**config.mk**
```make
export PLATFORM = ihp-sg13g2
export DESIGN_NAME = alu_muldiv
export DESIGN_NICKNAME = d
export VERILOG_FILES = /design/src/rtl/alu_muldiv.sv
export SDC_FILE = /design/constraint.sdc
export NUM_CORES = 2
export LEC_CHECK = 0
export BUFFER_PORTS_ARGS = -buffer_cell sg13g2_buf_4
export CAP_MARGIN = 20
export CORE_MARGIN = 22
export CORE_UTILIZATION = 65
export CTS_BUF_LIST = sg13g2_buf_8
export CTS_CLUSTER_SIZE = 4
export DETAILED_ROUTE_END_ITERATION = 7
export PLACE_DENSITY_LB_ADDON = 0.2
export REMOVE_ABC_BUFFERS = 1
export SLEW_MARGIN = 20
export SYNTH_ARGS = -nofsm -noshare
export SYNTH_HDL_FRONTEND = slang
export SYNTH_SLANG_ARGS = --single-unit
```
**constraint.sdc**
```tcl
create_clock -name clk -period 7.05 [get_ports clk]
set_input_delay 0.705 -clock clk [delete_from_list [all_inputs] [get_ports clk]]
set_output_delay 0.705 -clock clk [all_outputs]
set_load 0.01 [all_outputs]
```
**src/rtl/alu_muldiv.sv**
```systemverilog
// Registered ALU with RV32M multiply/divide and valid/ready handshakes on both sides.
// One op in flight; base ops finish in one cycle, iterative mul/div take XLEN more.
module alu_muldiv #(
  parameter int unsigned XLEN     = 32,
  parameter int unsigned FAST_MUL = 1
) (
  input  logic            clk,
  input  logic            rst_n,
  input  logic            flush,
  input  logic            in_valid,
  output logic            in_ready,
  input  logic [4:0]      op,
  input  logic            a_sel,
  input  logic            b_sel,
  input  logic [XLEN-1:0] pc,
  input  logic [XLEN-1:0] rs1,
  input  logic [XLEN-1:0] rs2,
  input  logic [XLEN-1:0] imm,
  output logic            out_valid,
  input  logic            out_ready,
  output logic [XLEN-1:0] result
);

  localparam int unsigned SW = $clog2(XLEN);

  localparam logic [4:0] OpAdd = 5'd0,  OpSub = 5'd1,  OpAnd = 5'd2,  OpOr = 5'd3;
  localparam logic [4:0] OpXor = 5'd4,  OpSll = 5'd5,  OpSrl = 5'd6,  OpSra = 5'd7;
  localparam logic [4:0] OpLui = 5'd8,  OpSlt = 5'd9,  OpSltu = 5'd10, OpMul = 5'd11;
  localparam logic [4:0] OpMulh = 5'd12, OpMulhsu = 5'd13, OpMulhu = 5'd14, OpDiv = 5'd15;
  localparam logic [4:0] OpDivu = 5'd16, OpRem = 5'd17, OpRemu = 5'd18;

  typedef enum logic [1:0] {StIdle, StMul, StDiv, StDone} state_e;

  state_e            r_state, w_state_d;
  logic [XLEN-1:0]   r_result, w_result_d;
  logic [2*XLEN-1:0] r_acc, w_acc_d;
  logic [XLEN-1:0]   r_mag, w_mag_d;
  logic [SW-1:0]     r_cnt, w_cnt_d;
  logic [4:0]        r_op, w_op_d;
  logic              r_neg_q, w_neg_q_d;
  logic              r_neg_r, w_neg_r_d;

  logic [XLEN-1:0]   w_a, w_b, w_a_mag, w_b_mag, w_alu, w_special;
  logic [SW-1:0]     w_sh;
  logic              w_accept, w_is_mul, w_is_div, w_div_signed, w_is_quot;
  logic              w_a_sgn, w_b_sgn, w_div_zero, w_div_ovf;
  logic [2*XLEN-1:0] w_pa, w_pb, w_prod;
  logic [XLEN:0]     w_mul_sum, w_div_rem_sh, w_div_diff;
  logic [2*XLEN-1:0] w_mul_step, w_div_step, w_prod_fix;
  logic [XLEN-1:0]   w_mul_res, w_div_res, w_quo, w_rem;

  assign w_a  = a_sel ? rs1 : pc;
  assign w_b  = b_sel ? imm : rs2;
  assign w_sh = w_b[SW-1:0];

  assign in_ready  = !flush && (r_state == StIdle || (r_state == StDone && out_ready));
  assign w_accept  = in_valid && in_ready;
  assign out_valid = (r_state == StDone);
  assign result    = r_result;

  assign w_is_mul     = (op >= OpMul) && (op <= OpMulhu);
  assign w_is_div     = (op >= OpDiv) && (op <= OpRemu);
  assign w_div_signed = (op == OpDiv) || (op == OpRem);
  assign w_is_quot    = (op == OpDiv) || (op == OpDivu);

  // Operand signs only count for the signed flavours; magnitudes feed the iterative units.
  assign w_a_sgn = w_a[XLEN-1] & ((op == OpMul) | (op == OpMulh) | (op == OpMulhsu) | w_div_signed);
  assign w_b_sgn = w_b[XLEN-1] & ((op == OpMul) | (op == OpMulh) | w_div_signed);
  assign w_a_mag = w_a_sgn ? -w_a : w_a;
  assign w_b_mag = w_b_sgn ? -w_b : w_b;

  assign w_div_zero = (w_b == '0);
  assign w_div_ovf  = w_div_signed && (w_a == {1'b1, {(XLEN-1){1'b0}}}) && (w_b == '1);
  assign w_special  = w_div_zero ? (w_is_quot ? '1 : w_a) : (w_is_quot ? w_a : '0);

  // Low 2*XLEN bits of the sign-extended product cover all four multiply flavours.
  assign w_pa   = {{XLEN{w_a_sgn}}, w_a};
  assign w_pb   = {{XLEN{w_b_sgn}}, w_b};
  assign w_prod = w_pa * w_pb;

  always_comb begin
    w_alu = '0;
    case (op)
      OpAdd:    w_alu = w_a + w_b;
      OpSub:    w_alu = w_a - w_b;
      OpAnd:    w_alu = w_a & w_b;
      OpOr:     w_alu = w_a | w_b;
      OpXor:    w_alu = w_a ^ w_b;
      OpSll:    w_alu = w_a << w_sh;
      OpSrl:    w_alu = w_a >> w_sh;
      OpSra:    w_alu = $signed(w_a) >>> w_sh;
      OpLui:    w_alu = w_b;
      OpSlt:    w_alu = XLEN'($signed(w_a) < $signed(w_b));
      OpSltu:   w_alu = XLEN'(w_a < w_b);
      OpMul:    w_alu = w_prod[XLEN-1:0];
      OpMulh, OpMulhsu, OpMulhu: w_alu = w_prod[2*XLEN-1:XLEN];
      OpDiv, OpDivu, OpRem, OpRemu: w_alu = w_special;
      default:  w_alu = '0;
    endcase
  end

  // r_acc = {partial product, multiplier} during MUL, {remainder, quotient} during DIV.
  assign w_mul_sum    = {1'b0, r_acc[2*XLEN-1:XLEN]} + {1'b0, r_mag};
  assign w_mul_step   = r_acc[0] ? {w_mul_sum, r_acc[XLEN-1:1]} : {1'b0, r_acc[2*XLEN-1:1]};
  assign w_div_rem_sh = r_acc[2*XLEN-1:XLEN-1];
  assign w_div_diff   = w_div_rem_sh - {1'b0, r_mag};
  assign w_div_step   = w_div_diff[XLEN] ? {w_div_rem_sh[XLEN-1:0], r_acc[XLEN-2:0], 1'b0}
                                         : {w_div_diff[XLEN-1:0], r_acc[XLEN-2:0], 1'b1};

  assign w_prod_fix = r_neg_q ? -w_mul_step : w_mul_step;
  assign w_mul_res  = (r_op == OpMul) ? w_prod_fix[XLEN-1:0] : w_prod_fix[2*XLEN-1:XLEN];
  assign w_quo      = w_div_step[XLEN-1:0];
  assign w_rem      = w_div_step[2*XLEN-1:XLEN];
  assign w_div_res  = ((r_op == OpDiv) || (r_op == OpDivu)) ? (r_neg_q ? -w_quo : w_quo)
                                                            : (r_neg_r ? -w_rem : w_rem);

  always_comb begin
    w_state_d  = r_state;
    w_result_d = r_result;
    w_acc_d    = r_acc;
    w_mag_d    = r_mag;
    w_cnt_d    = r_cnt;
    w_op_d     = r_op;
    w_neg_q_d  = r_neg_q;
    w_neg_r_d  = r_neg_r;
    if (flush) begin
      w_state_d = StIdle;
    end else if (w_accept) begin
      w_op_d    = op;
      w_cnt_d   = '0;
      w_neg_q_d = w_a_sgn ^ w_b_sgn;
      w_neg_r_d = w_a_sgn;
      if (w_is_mul && FAST_MUL == 0) begin
        w_state_d = StMul;
        w_acc_d   = {{XLEN{1'b0}}, w_b_mag};
        w_mag_d   = w_a_mag;
      end else if (w_is_div && !w_div_zero && !w_div_ovf) begin
        w_state_d = StDiv;
        w_acc_d   = {{XLEN{1'b0}}, w_a_mag};
        w_mag_d   = w_b_mag;
      end else begin
        w_state_d  = StDone;
        w_result_d = w_alu;
      end
    end else begin
      case (r_state)
        StMul: begin
          w_acc_d = w_mul_step;
          w_cnt_d = r_cnt + 1'b1;
          if (r_cnt == '1) begin
            w_state_d  = StDone;
            w_result_d = w_mul_res;
          end
        end
        StDiv: begin
          w_acc_d = w_div_step;
          w_cnt_d = r_cnt + 1'b1;
          if (r_cnt == '1) begin
            w_state_d  = StDone;
            w_result_d = w_div_res;
          end
        end
        StDone: if (out_ready) w_state_d = StIdle;
        default: ;
      endcase
    end
  end

  always_ff @(posedge clk or negedge rst_n) begin
    if (!rst_n) begin
      r_state  <= StIdle;
      r_result <= '0;
      r_acc    <= '0;
      r_mag    <= '0;
      r_cnt    <= '0;
      r_op     <= '0;
      r_neg_q  <= 1'b0;
      r_neg_r  <= 1'b0;
    end else begin
      r_state  <= w_state_d;
      r_result <= w_result_d;
      r_acc    <= w_acc_d;
      r_mag    <= w_mag_d;
      r_cnt    <= w_cnt_d;
      r_op     <= w_op_d;
      r_neg_q  <= w_neg_q_d;
      r_neg_r  <= w_neg_r_d;
    end
  end

endmodule
```
# [Yosys cells after proc, flatten, opt, wreduce, memory -nomap -nowiden]
# Index checks and enable logic that the tools add are counted.
[totals] regBits=142 latch_bits=0 ramBits=0 romBits=0 in_bits=140 output_inout_bits=34 elab_cells=131 n_memories=0
[op_classes] add_sub_neg=10 multipliers=1 div_mod_pow=0 order_cmp=4 n_eq_ne=33 shift=3 n_mux=31 bitwise=11 n_reduce_logical=30
[op_table] op="32-bit two-way mux" count=15
[op_table] op="32-bit case mux with 14 select lines" count=1
[op_table] op="64-bit two-way mux" count=5
[op_table] op="32-bit negator" count=4
[op_table] op="64-bit case mux with 2 select lines" count=1
[op_table] op="32-bit equality test (second input constant)" count=2
[op_table] op="32-bit < comparator" count=2
[op_table] op="33-bit by 33-bit multiplier with 64-bit output" count=1
[op_table] op="64-bit negator" count=1
[op_table] op="32-bit case mux with 2 select lines" count=1
[op_table] op="5-bit by 4-bit equality test with 1-bit output (second input constant)" count=10
[op_table] op="32-bit by 32-bit adder with 33-bit output" count=1
[op_table] op="33-bit by 32-bit subtractor with 33-bit output" count=1
[op_table] op="32-bit adder" count=1
[op_table] op="32-bit bitwise AND" count=1
[op_table] op="32-bit logical NOT" count=1
[op_table] op="32-bit OR" count=1
[op_table] op="32-bit by 5-bit left shift with 32-bit output" count=1
[op_table] op="32-bit by 5-bit >> shifter with 32-bit output" count=1
[op_table] op="32-bit by 5-bit >>> shifter with 32-bit output" count=1
[op_table] op="32-bit subtractor" count=1
[op_table] op="32-bit bitwise XOR" count=1
[op_table] op="5-bit equality test (second input constant)" count=5
[op_table] op="5-bit by 3-bit equality test with 1-bit output (second input constant)" count=4
[op_table] op="34 further kinds" count=60

# [Longest topological paths before layout]
[depth] word_depth=9 ltp_mapped=52 ltp_nobuf=36

# [Worst setup path after synthesis]
# OpenSTA, ideal clock, no wires.
[synth_path] kind="in2reg" start="input b_sel" end="register r_result[30] (netlist: result[30])" setup_ns=0.138 arrival_ns=5.876 t_required_ns=6.912 path_slack_ns=1.036 cell_stages=46 n_path_buf=10 cell_sequence="buf_16 > buf_16 > buf_8 > mux2_1 > buf_8 > buf_8 > nand4_1 > a21oi_1 > xnor2_1 > xnor2_1 > or3_1 > a21o_1 > buf_1 > a21o_1 > a21oi_1 > xor2_1 > mux2_1 > or4_1 > [10 not listed] > nand4_1 > and3_1 > a21o_2 > a21o_2 > a221oi_1 > a21oi_2 > o21ai_1 > o21ai_1 > buf_4 > a221oi_1 > o21ai_1 > a21o_1 > buf_4 > a21oi_2 > o21ai_1 > nand3_1 > nand3_1 > a221oi_1"
[synth_between] elab_chain_cells=7 word_cells_on_any_way=24 classes_between="add/sub (2); mul (1); eq/ne (2); shift (3); mux (5); bitwise (4); reduce/logical (7)"
[synth_rtl] element="start, declared" line_no="14" rtl="input logic b_sel,"
[synth_rtl] element="32-bit two-way mux *" line_no="53" rtl="assign w_b = b_sel ? imm : rs2;"
[synth_rtl] element="branches (longest 6 deep; another with 33-bit by 33-bit multiplier with 64-bit output)"
[synth_rtl] element="end signal, assigned" line_no="181" rtl="r_result <= w_result_d;"
[synth_rtl] element="end, declared" line_no="35" rtl="logic [XLEN-1:0] r_result, w_result_d;"
# Mark *: on every way between the ends. The select of a mux whose other input is x is not followed.
# A chain may end at the register's enable or synchronous reset.

# [Worst setup path after layout]
[layout_path] start="input a_sel" end="register r_result[13] (netlist: result[13])"
[layout_between] elab_chain_cells=8 word_cells_on_any_way=24 classes_between="add/sub (2); mul (1); eq/ne (2); shift (3); mux (7); bitwise (4); reduce/logical (5)"
[layout_rtl] element="start, declared" line_no="13" rtl="input logic a_sel,"
[layout_rtl] element="32-bit two-way mux *" line_no="52" rtl="assign w_a = a_sel ? rs1 : pc;"
[layout_rtl] element="branches (longest 7 deep; another with 33-bit by 33-bit multiplier with 64-bit output)"
# Marked as above.

==> results.cfg <==
[floorplan]
num_rows = 124
die_x_um = 514.9
start_util = 0.6537
core_um2 = 220500
pin_count = 174
die_y_um = 514.9
taps = 0
die_area_um2 = 265100

[sta]
tns_ns = -0.4719
period_share = 1.067
rsz0062_at_grt = yes
max_freq_mhz = 132.9
finalSetupViolCount = 1
final-hold-violation-count = 0
drv_fanout = 1
slew_viol_final = 0
clock-skew-final_ns = 0.007913
tightest_slew_ns = 0.6210
fin_crit_ns = 7.522
timing.final.ws_setup_ns = -0.4719
max_slew_margin = 0.7523

[route]
viasPerCell = 6.974
drc_errors = 0
firstDrtPassIters = 5
postRouteAntennaNets = 0
metal4_length_um = 85590
wire_per_inst_um = 31.80
vias = 99672
metal3_length_um = 180300
drt-total-wl_um = 454500
drtIter0Drc = 10617
metal2_length_um = 178000

[worst_setup_path]
slowest_delay_ns = 0.38
start_kind = input port
cp_top_family = buffers and inverters
crit_path_max_fanout = 7
crit_slowest_cell = xnor2_1
path_class = in2reg
cp.required_ns = 7.24
cp_common_cell = buf_1
worst_ep_arrival_time_ns = 7.71
cp_num_buf_inv = 45
end_kind = flop

[final_layout]
syn_to_final_growth_pct = 5.832
drive_gt1_frac = 0.07718
nets = 14419
fillers = 11723

[global_routing]
antenna_found_initial = 2
grt_usage = 0.2070
grt_max_degree = 17
grt_overflow = 0
grt_pass1_wl_um = 640300
grt_pass1_vias = 86680

[synthesis]
yosys.area.top_type_share = 0.1929
synth_area_um2 = 144100
yosys-top-cells-area = xnor2_1 19%, nand2_1 11%, o21ai_1 7.6%
yosys.area.top_type = xnor2_1
seq_area_frac_synth = 0.04827
synth_flop_cell = dfrbpq_1
ys_warn_count = 1
postSynthCellCount = 13147
synth_area_per_cell_um2 = 10.96
ys_seq_elements = 142
ys_types = 45

[job]
max_cap_violations = 0

[clock_tree]
clk_pin_slew_ns = 0.02
cts_tree = done
cts_sinks = 142
insertion_delay_ns = 0.31
cts.path.max_buffers = 3
cts-root-buf = buf_8
htree_levels = 5
cts_made_buffers = 49
cts_hold_buffers = 0

[placed_design]
dp_hpwl_um = 385700
port_buffers = 173
gp_congestion = 0.7161

[outcome]
status = complete, but fails checks
violations = fanout limit, setup timing

[worst_hold_path]
min_path_type = reg2reg
[flip-flops by register name, indices dropped and copies added (netlist names)]
register  flops
r_state       2
r_mag        32
r_neg_q       1
r_op          5
result       32
r_neg_r       1
r_cnt         5
r_acc        64
[cell usage in the layout (no fill, tap or decap), types with 142 or more instances in the layout]
cell / instances
a21o_1: 324
a21oi_1: 941
a221oi_1: 182
a22oi_1: 372
and2_1: 344
buf_1: 1950
buf_2: 347
buf_4: 272
buf_8: 207
dfrbpq_1: 142
inv_1: 239
mux2_1: 257
nand2_1: 2076
nand2b_1: 253
nand3_1: 245
nand4_1: 270
nor2_1: 958
nor2b_1: 149
nor3_1: 164
o21ai_1: 1214
or2_1: 268
xnor2_1: 1915
xor2_1: 628
[area by class of cell]
class                   count  area (µm²)  share of cell area
flip-flops and latches    142        6956             0.04560
diodes                      1       5.443          0.00003568
inverters                 230        1261            0.008266
multi-input cells       11116      117500              0.7704
repair buffers           2740       25560              0.1676
clock buffers              49        1156            0.007576
clock inverters            14       76.20           0.0004995
[cells in the mapped netlist (all sizes together), types with 279 or more instances]
master	number
a21o	331
or2	279
mux2	297
a21oi	1024
nand2	2128
xor2	628
nor2	986
a22oi	372
and2	346
o21ai	1214
xnor2	1915
buf	1659
[tightest hold or removal path, stage by stage (launching register included)]
cell	delay [ns]
dfrbpq_1	0.18
nand2_1	0.04
o21ai_1	0.04
[cells by family (layout without fill, tap and decap cells)]
| family | Yosys count | count (layout) | share of synthesized area |
|---|---|---|---|
| multiplexers | 304 | 304 | 0.03952 |
| AND/OR/NAND/NOR | 5146 | 5146 | 0.2981 |
| XOR/XNOR | 2543 | 2543 | 0.2561 |
| other | 0 | 1 | 0 |
| buffers and inverters | 1889 | 3033 | 0.1403 |
| flip-flops | 142 | 142 | 0.04827 |
| AO/OA/AOI/OAI | 3123 | 3123 | 0.2178 |
[through the flow]
step / hold WS (ns) / instance area (µm²) / utilization / std cells / setup WS, ns
finish: 0.2927 / 152500 / 0.6919 / 14292 / -0.4719
global route: 0.3105 / 152500 / 0.6919 / 14292 / -0.5167
CTS: 0.2940 / 148400 / 0.6730 / 13941 / 0.002547
detailed placement: 0.2861 / 147100 / 0.6672 / 13876 / -0.4342
global placement: 0.2732 / 147100 / 0.6672 / 13874 / -0.2667
floorplan: 0.2624 / 125200 / - / 11488 / -0.6469
[repair_timing]
action	4_1_cts	5_1_grt
hold endpoints to repair	0	0
setup buffers	2	351
resized for setup	5	287
pin swaps	2	357
endpoints found under the setup margin	6	18
[metal layers]
layer,vias up,part of all wire,GRT usage
Metal4,662,0.19,0.07208
Metal2,44615,0.39,0.4608
Metal1,45825,-,-
Metal5,-,0.023,0.01156
Metal3,8570,0.40,0.3045
[path summary, 6_finish.rpt]
kind / from / endpoint / slack, ns / cells past startpoint
min: result[22] / result[22] / 0.29 / 2
max reg2reg: r_mag[0] / result[31] / 0.64 / 38
min in group asynchronous: rst_n / result[3] / 0.59 / 1
min reg2reg: result[22] / result[22] / 0.29 / 2
max: a_sel / result[13] / -0.47 / 62
max in group asynchronous: rst_n / result[26] / 5.19 / 6
Power is not shown: default switching activity piles up to over one toggle a cycle in this logic, so the estimate is an artifact.
